<file path="src/rtl/dff_pipe_pkg.sv">
// Shared defaults and sizing helpers for the dff_pipe delay line.
package dff_pipe_pkg;

  localparam int DFF_PIPE_WIDTH_DEF = 8;
  localparam int DFF_PIPE_DEPTH_DEF = 4;

  function automatic int occ_width(input int depth);
    return $clog2(depth + 1);
  endfunction

endpackage

</file>
<file path="src/rtl/dff_pipe_stage.sv">
// One register stage of the dff_pipe line: data plus valid qualifier.
module dff_stage
  import dff_pipe_pkg::*;
#(
  parameter int              WIDTH     = DFF_PIPE_WIDTH_DEF,
  parameter logic [WIDTH-1:0] RESET_VAL = '0
) (
  input  logic             clk,
  input  logic             reset,
  input  logic             en_i,
  input  logic             clr_i,
  input  logic             gate_i,
  input  logic [WIDTH-1:0] d_i,
  input  logic             d_valid_i,
  output logic [WIDTH-1:0] q_o,
  output logic             q_valid_o
);

  logic [WIDTH-1:0] data_q, data_d;
  logic             vld_q, vld_d;

  // clr wins over en; gate selects RESET_VAL over the incoming data
  always_comb begin
    data_d = data_q;
    vld_d  = vld_q;
    if (clr_i) begin
      vld_d = 1'b0;
      if (gate_i) data_d = RESET_VAL;
    end else if (en_i) begin
      vld_d  = d_valid_i;
      data_d = gate_i ? RESET_VAL : d_i;
    end
  end

  always_ff @(posedge clk or posedge reset) begin
    if (reset) begin
      data_q <= RESET_VAL;
      vld_q  <= 1'b0;
    end else begin
      data_q <= data_d;
      vld_q  <= vld_d;
    end
  end

  assign q_o       = data_q;
  assign q_valid_o = vld_q;

endmodule

</file>
<file path="src/rtl/dff_pipe.sv">
// WIDTH x DEPTH register pipeline with valids, stall, flush and occupancy.
module dff_pipe
  import dff_pipe_pkg::*;
#(
  parameter int               WIDTH     = DFF_PIPE_WIDTH_DEF,
  parameter int               DEPTH     = DFF_PIPE_DEPTH_DEF,
  parameter logic [WIDTH-1:0] RESET_VAL = '0,
  parameter bit               GATE_DATA = 1'b0
) (
  input  logic                          clk,
  input  logic                          reset,
  input  logic                          en,
  input  logic                          flush,
  input  logic [WIDTH-1:0]              d,
  input  logic                          d_valid,
  output logic [WIDTH-1:0]              q,
  output logic                          q_valid,
  output logic [occ_width(DEPTH)-1:0]   occupancy
);

  localparam int OW = occ_width(DEPTH);

  logic [WIDTH-1:0] data_w [DEPTH+1];
  logic             vld_w  [DEPTH+1];
  logic             gate_w [DEPTH];

  assign data_w[0] = d;
  assign vld_w[0]  = d_valid;

  for (genvar i = 0; i < DEPTH; i++) begin : g_stage
    assign gate_w[i] = GATE_DATA && (flush || !vld_w[i]);

    dff_stage #(
      .WIDTH     (WIDTH),
      .RESET_VAL (RESET_VAL)
    ) u_stage (
      .clk       (clk),
      .reset     (reset),
      .en_i      (en),
      .clr_i     (flush),
      .gate_i    (gate_w[i]),
      .d_i       (data_w[i]),
      .d_valid_i (vld_w[i]),
      .q_o       (data_w[i+1]),
      .q_valid_o (vld_w[i+1])
    );
  end

  logic [OW-1:0] occ_q, occ_d;

  // entry and exit in the same edge cancel out
  always_comb begin
    occ_d = occ_q;
    if (flush) begin
      occ_d = '0;
    end else if (en) begin
      occ_d = occ_q + OW'(d_valid) - OW'(vld_w[DEPTH]);
    end
  end

  always_ff @(posedge clk or posedge reset) begin
    if (reset) occ_q <= '0;
    else       occ_q <= occ_d;
  end

  assign q         = data_w[DEPTH];
  assign q_valid   = vld_w[DEPTH];
  assign occupancy = occ_q;

endmodule

</file>
<file path="config.mk">
export PLATFORM = ihp-sg13g2
export DESIGN_NAME = dff_pipe
export DESIGN_NICKNAME = d
export VERILOG_FILES = /design/src/rtl/dff_pipe_pkg.sv /design/src/rtl/dff_pipe_stage.sv /design/src/rtl/dff_pipe.sv
export SDC_FILE = /design/constraint.sdc
export NUM_CORES = 1
export LEC_CHECK = 0
export ABC_AREA = 1
export BUFFER_PORTS_ARGS = -buffer_cell sg13g2_buf_2
export CAP_MARGIN = 20
export CORE_MARGIN = 25
export CORE_UTILIZATION = 35
export CTS_BUF_LIST = sg13g2_buf_8
export DETAILED_ROUTE_END_ITERATION = 12
export PLACE_DENSITY_LB_ADDON = 0.25
export SYNTH_ARGS = -nofsm -noshare
export SYNTH_HDL_FRONTEND = slang
export SYNTH_SLANG_ARGS = --single-unit
</file>
<file path="constraint.sdc">
create_clock -name clk -period 1.9 [get_ports clk]
set_input_delay 0.38 -clock clk [delete_from_list [all_inputs] [get_ports clk]]
set_output_delay 0.38 -clock clk [all_outputs]
set_load 0.01 [all_outputs]
</file>
==> impl_metrics.tcl, run 1 <==
set metrics [dict create \
    synth_most_common_cell "dfrbpq_1" \
    finalClockSkew_ns 0.00181 \
    tap-cell-count 0 \
    grt_overflow_total 0 \
    worst_setup_path_end_kind "flop" \
    r2r_slack_ns 1.06 \
    layout-drive-gt1-share_pct 22.4 \
    synth_common_cells "dfrbpq_1 (39), inv_1 (18), mux2_1 (16), nand2_1 (16), o21ai_1 (14)" \
    worst_ep_required_time_ns 1.95 \
    num-fill-cells 527 \
    slew_viol_final 0 \
    die_h_um 143 \
    worst_pin_slew_ns 0.228 \
    max_freq_ghz 0.896 \
    synth_top_area_share_pct 62.9 \
    wire_per_inst_um 24.2 \
    area_growth_pct 11.5 \
    h-tree-depth 3 \
    clock_path_buffers 2 \
    rsz0062_at_grt "false" \
    p_comb_share_pct 8.7 \
    ir_worst_vdd_mv 5.50 \
    syn-num-nets 162 \
    slew-limit-headroom_pct 90.9 \
    worstHoldPathType "reg2reg" \
    power_frac_seq_pct 64.0 \
    syn_area_um2 3040 \
    portBuffers 24 \
    rows 24 \
    yosys-top-cells-area "dfrbpq_1 (63%), mux2_1 (9.6%), o21ai_1 (4.2%), buf_8 (3.9%), nand2_1 (3.8%)" \
    drtPass1Iterations 2 \
    hold_violations 0 \
    leakage_nw 332 \
    num_antenna_cells 0 \
    final_nets 197 \
    grt_pass1_wl_mm 6.93 \
    gp_congestion 0.464 \
    fp.dieW_um 143 \
    p_int_w 0.00171 \
    cts_sinks 39 \
    clkLatencyLatePin_ns 0.17 \
    post-cts-setup-buffers 0 \
    gr-usage-all-layers_pct 3.32 \
    io_pins 25 \
    vias 1038 \
    initial_core_util_pct 36.1 \
    via_per_inst 5.67 \
    stdcell_count 183 \
    status "finished clean" \
    coreArea_um2 8400 \
    cap_viol_max_count 0 \
    detailed_place_hpwl_mm 3.38 \
    drv_fanout 0 \
    tns_ns 0 \
    drc 0 \
    antenna_found_initial 0 \
    p_per_area_nw_per_um2 605 \
    wl_metal4_um 54 \
    cp_data_arrival_time_ns 1.17 \
    synthCells 149 \
    dieArea_um2 20500 \
    finalSetupViolations 0 \
    yosysSeqAreaShare_pct 62.9 \
    clkPwrFrac_pct 27.2 \
    cts_root_buf "buf_8" \
    drtIter0Drc 16 \
    synth_area_leader_cell "dfrbpq_1" \
    synth_flop_cell "dfrbpq_1" \
    critical_path_class "in2reg" \
    first_global_vias 1116 \
    clkTransAtPathRegs_ns 0.03 \
    dr_wl_metal3_mm 2.06 \
    synth_area_per_cell_um2 20.4 \
    numCtsBuffers 9 \
    cp_max_fo 8 \
    postRouteAntennaNets 0 \
    synth_seq_cells 39 \
    place_inst 173 \
    wl_metal2_mm 2.31 \
    ctsResizeCount 0 \
    crit_path_start_kind "input port" \
    grt_max_degree 9 \
    wirelength_mm 4.42 \
    fin_crit_ns 1.12 \
    yosysWarnings 1 \
    ctsHoldBuffers 0 \
    ys_types 18 \
    p_sw_share_pct 16.2 \
    final.period_utilization_pct 58.7 \
    p_switching_w 0.000332 \
    cts_tree "built" \
]
placed cells by master, fill, tap and decap left out:
cell	instances
a21oi_1	8
buf_1	13
buf_2	25
buf_8	9
dfrbpq_1	39
inv_1	19
inv_4	1
mux2_1	16
nand2_1	16
nand2_2	4
nand2b_1	1
nand3_1	4
nor2_1	9
nor2_2	1
nor2b_2	1
o21ai_1	14
xnor2_1	2
xor2_1	1
metal layers:
metal	track usage, %	vias to the layer above	part of all wire (%)
Metal1	-	570	-
Metal2	8.21	459	52
Metal3	5.31	9	47
Metal4	0.0919	0	1.2
Metal5	0	-	0
power by group through the flow:
stage	clock network, W	registers [W]	logic [W]
floorplan	0	0.00131	0.000142
global placement	0	0.00132	0.000181
detailed placement	0	0.00132	0.000184
CTS	0.000571	0.00131	0.000185
global route	0.000606	0.00132	0.000202
finish	0.000558	0.00131	0.000179
sequential cells by signal, summed over array words and instances, names as in the netlist:
signal,count
g_stage.u_stage.q_valid_o,4
g_stage.u_stage.q_o,32
occupancy,3
cell type report:
cell class / count / area, µm² / share of cell area [%]
inverters: 19 / 109 / 3.22
repair buffers: 38 / 321 / 9.49
multi-input cells: 77 / 827 / 24.4
flip-flops and latches: 39 / 1910 / 56.4
clock buffers: 9 / 212 / 6.27
clock inverters: 1 / 5.44 / 0.161
stage by stage:
step                      cell area (µm²)  utilization (%)  power, W  hold WS [ns]  worst slack (ns)
after floorplan                      3040                -   0.00145         0.266             0.633
after global routing                 3390             40.3   0.00213         0.300             0.732
after CTS                            3390             40.3   0.00207         0.291             0.770
after detailed placement             3170             37.7   0.00151         0.284             0.587
final                                3390             40.3   0.00205         0.286             0.784
after global placement               3170             37.7   0.00150         0.278             0.652
critical path, cell delays in order:
cell	delay, ns
buf_2	0.06
nor2b_2	0.16
buf_1	0.18
buf_1	0.18
mux2_1	0.19
final timing paths:
kind / start / end / depth (start not counted)
setup / recovery: en / g_stage[0].u_stage.q_o[1] / 5
hold / removal: g_stage[2].u_stage.q_valid_o / g_stage[3].u_stage.q_valid_o / 2
setup reg to reg: occupancy[0] / occupancy[2] / 6
hold reg to reg: g_stage[2].u_stage.q_valid_o / g_stage[3].u_stage.q_valid_o / 2
max in group asynchronous: reset / g_stage[3].u_stage.q_o[4] / 4
min in group asynchronous: reset / g_stage[1].u_stage.q_o[6] / 2
cell families (layout without fill, tap and decap cells):
group | count (synthesis) | count (layout) | share of synthesized area, %
AO/OA/AOI/OAI | 22 | 22 | 6.57
XOR/XNOR | 3 | 3 | 1.43
buffers and inverters | 33 | 67 | 9.86
flip-flops | 39 | 39 | 62.9
multiplexers | 16 | 16 | 9.56
AND/OR/NAND/NOR | 36 | 36 | 9.68
Power figures use the tool's default switching activity.
==> run 2, diff against run 1 <==
Clock period 1.9 ns to 1 ns, I/O delays scaled along.
==> impl_metrics.tcl, run 2 (synthesis results as in run 1) <==
set metrics [dict create \
    status "finished clean" \
    slowest_stage "dfrbpq_1" \
    fp.dieW_um 143 \
    p_per_area_nw_per_um2 1130 \
    worst_pin_slew_ns 0.227 \
    largest_reg_flops 32 \
    rsz0062_at_grt "false" \
    via_per_inst 5.51 \
    power_frac_seq_pct 64.0 \
    grt_overflow_total 0 \
    tns_ns 0 \
    final.period_utilization_pct 81.5 \
    max_freq_ghz 1.23 \
    numCtsBuffers 9 \
    tap-cell-count 0 \
    dpl_cell_area_um2 3230 \
    rr_endpoint "occupancy[2]" \
    cpPeakStageDelay_ns 0.21 \
    dr_wl_metal3_mm 1.83 \
    ir_worst_vdd_mv 5.18 \
    r2r_slack_ns 0.18 \
    wirelength_mm 4.15 \
    drv_fanout 0 \
    vias 1020 \
    min_to "g_stage[0].u_stage.q_valid_o" \
    grt_max_degree 9 \
    hold_violations 0 \
    worstHoldPathType "in2reg" \
    clkTransAtPathRegs_ns 0.03 \
    most-common-layout-cells "dfrbpq_1 (39), buf_2 (28), inv_1 (18)" \
    first_global_vias 1152 \
    finalSetupViolations 0 \
    critPathBufInv 0 \
    drtIter0Drc 42 \
    worst_ep_required_time_ns 1.05 \
    clkLatencyLatePin_ns 0.17 \
    drtPass1Iterations 4 \
    finalClockSkew_ns 0.00272 \
    wire_per_inst_um 22.4 \
    antenna_found_initial 0 \
    stdcell_area_um2 3450 \
    cts_root_buf "buf_8" \
    p_sw_share_pct 15.9 \
    critical_path_class "reg2reg" \
    slew-limit-headroom_pct 91.0 \
    p_int_w 0.00327 \
    wl_metal2_mm 2.31 \
    final_nets 199 \
    crit_path_start_kind "flop" \
    crit_family "simple AND/OR/NAND/NOR gates" \
    cts_sinks 39 \
    cp_cell_sequence "xnor2_1 -> nor2_2 -> nand2_2 -> nand3_1 -> nand3_1 -> nand2_1" \
    cts_tree "built" \
    detailed_place_hpwl_mm 3.23 \
    postRouteAntennaNets 0 \
    dieArea_um2 20500 \
    drc 0 \
    hold_depth 3 \
    die_h_um 143 \
    clkPwrFrac_pct 26.9 \
    leakage_nw 332 \
    portBuffers 24 \
    wl_metal4_um 9 \
    grt_pass1_wl_mm 6.90 \
    initial_core_util_pct 36.1 \
    seqCellArea_um2 1910 \
    p_comb_share_pct 9.1 \
    layout-drive-gt1-share_pct 25.9 \
    cp_common_cell "nand3_1" \
    p_switching_w 0.000619 \
    fin_crit_ns 0.815 \
    num-fill-cells 511 \
    ff2ff_path_depth 6 \
    gr-usage-all-layers_pct 3.14 \
    r2r-start "occupancy[0]" \
    finalPower_w 0.00389 \
    multi_input_area_um2 827 \
    rows 24 \
    post-cts-setup-buffers 0 \
    area_growth_pct 13.5 \
    slew_viol_final 0 \
    final_common_cell "dfrbpq_1" \
    worst_setup_path_end_kind "flop" \
    num_antenna_cells 0 \
    ctsResizeCount 0 \
    io_pins 25 \
    h-tree-depth 3 \
    gp_congestion 0.473 \
    clock_path_buffers 2 \
    cp_data_arrival_time_ns 0.86 \
    cap_viol_max_count 0 \
    ctsHoldBuffers 0 \
    min_from "d_valid" \
    coreArea_um2 8400 \
    cp_max_fo 3 \
    whs_ns 0.217 \
]
## run 2: cell types whose count changed in the layout (fill, tap and decap cells not counted), sizes merged
cell  change
buf       +2
## run 2: layer usage
metal	up-vias	GRT usage, %	share of wire, %
Metal2	441	8.02	56
Metal4	0	0	0.22
Metal1	574	-	-
Metal3	5	4.91	44
Metal5	-	0	0
## run 2: final cells by class
| cell class | count | area share [%] |
|---|---|---|
| Inverter | 19 | 3.21 |
| Clock inverter | 1 | 0.158 |
| Timing Repair Buffer | 40 | 11.1 |
| Clock buffer | 9 | 6.16 |
| Sequential cell | 39 | 55.4 |
| Multi-Input combinational cell | 77 | 24.0 |
## run 2: worst min-delay path, cell delays in order
cell and delay (ns):
buf_2 0.06, nand2_1 0.04, o21ai_1 0.05
## run 2: stage by stage
step	instances	utilization, %	setup WS (ns)
2_1_floorplan	149	-	0.250
3_3_place_gp	175	38.4	0.109
3_5_place_dp	175	38.4	0.0852
4_1_cts	185	41.0	0.179
5_1_grt	185	41.0	0.0837
6_report	185	41.0	0.185
## run 2: worst max-delay path by stage
stage | endpoint | startpoint | cells after the start
floorplan | g_stage[3].u_stage.q_o[1] | en | 4
global placement | g_stage[3].u_stage.q_o[5] | en | 5
detailed placement | g_stage[0].u_stage.q_o[5] | en | 5
CTS | occupancy[2] | g_stage[3].u_stage.q_valid_o | 6
global route | occupancy[2] | g_stage[3].u_stage.q_valid_o | 6
finish | occupancy[2] | occupancy[0] | 6
## run 2: power groups by stage
stage                     clock network (W)  registers, W  logic, W
after floorplan                           0       0.00248  0.000270
after global placement                    0       0.00250  0.000354
after detailed placement                  0       0.00251  0.000362
after global routing                0.00113       0.00251  0.000403
after CTS                           0.00107       0.00249  0.000367
final                               0.00105       0.00249  0.000354
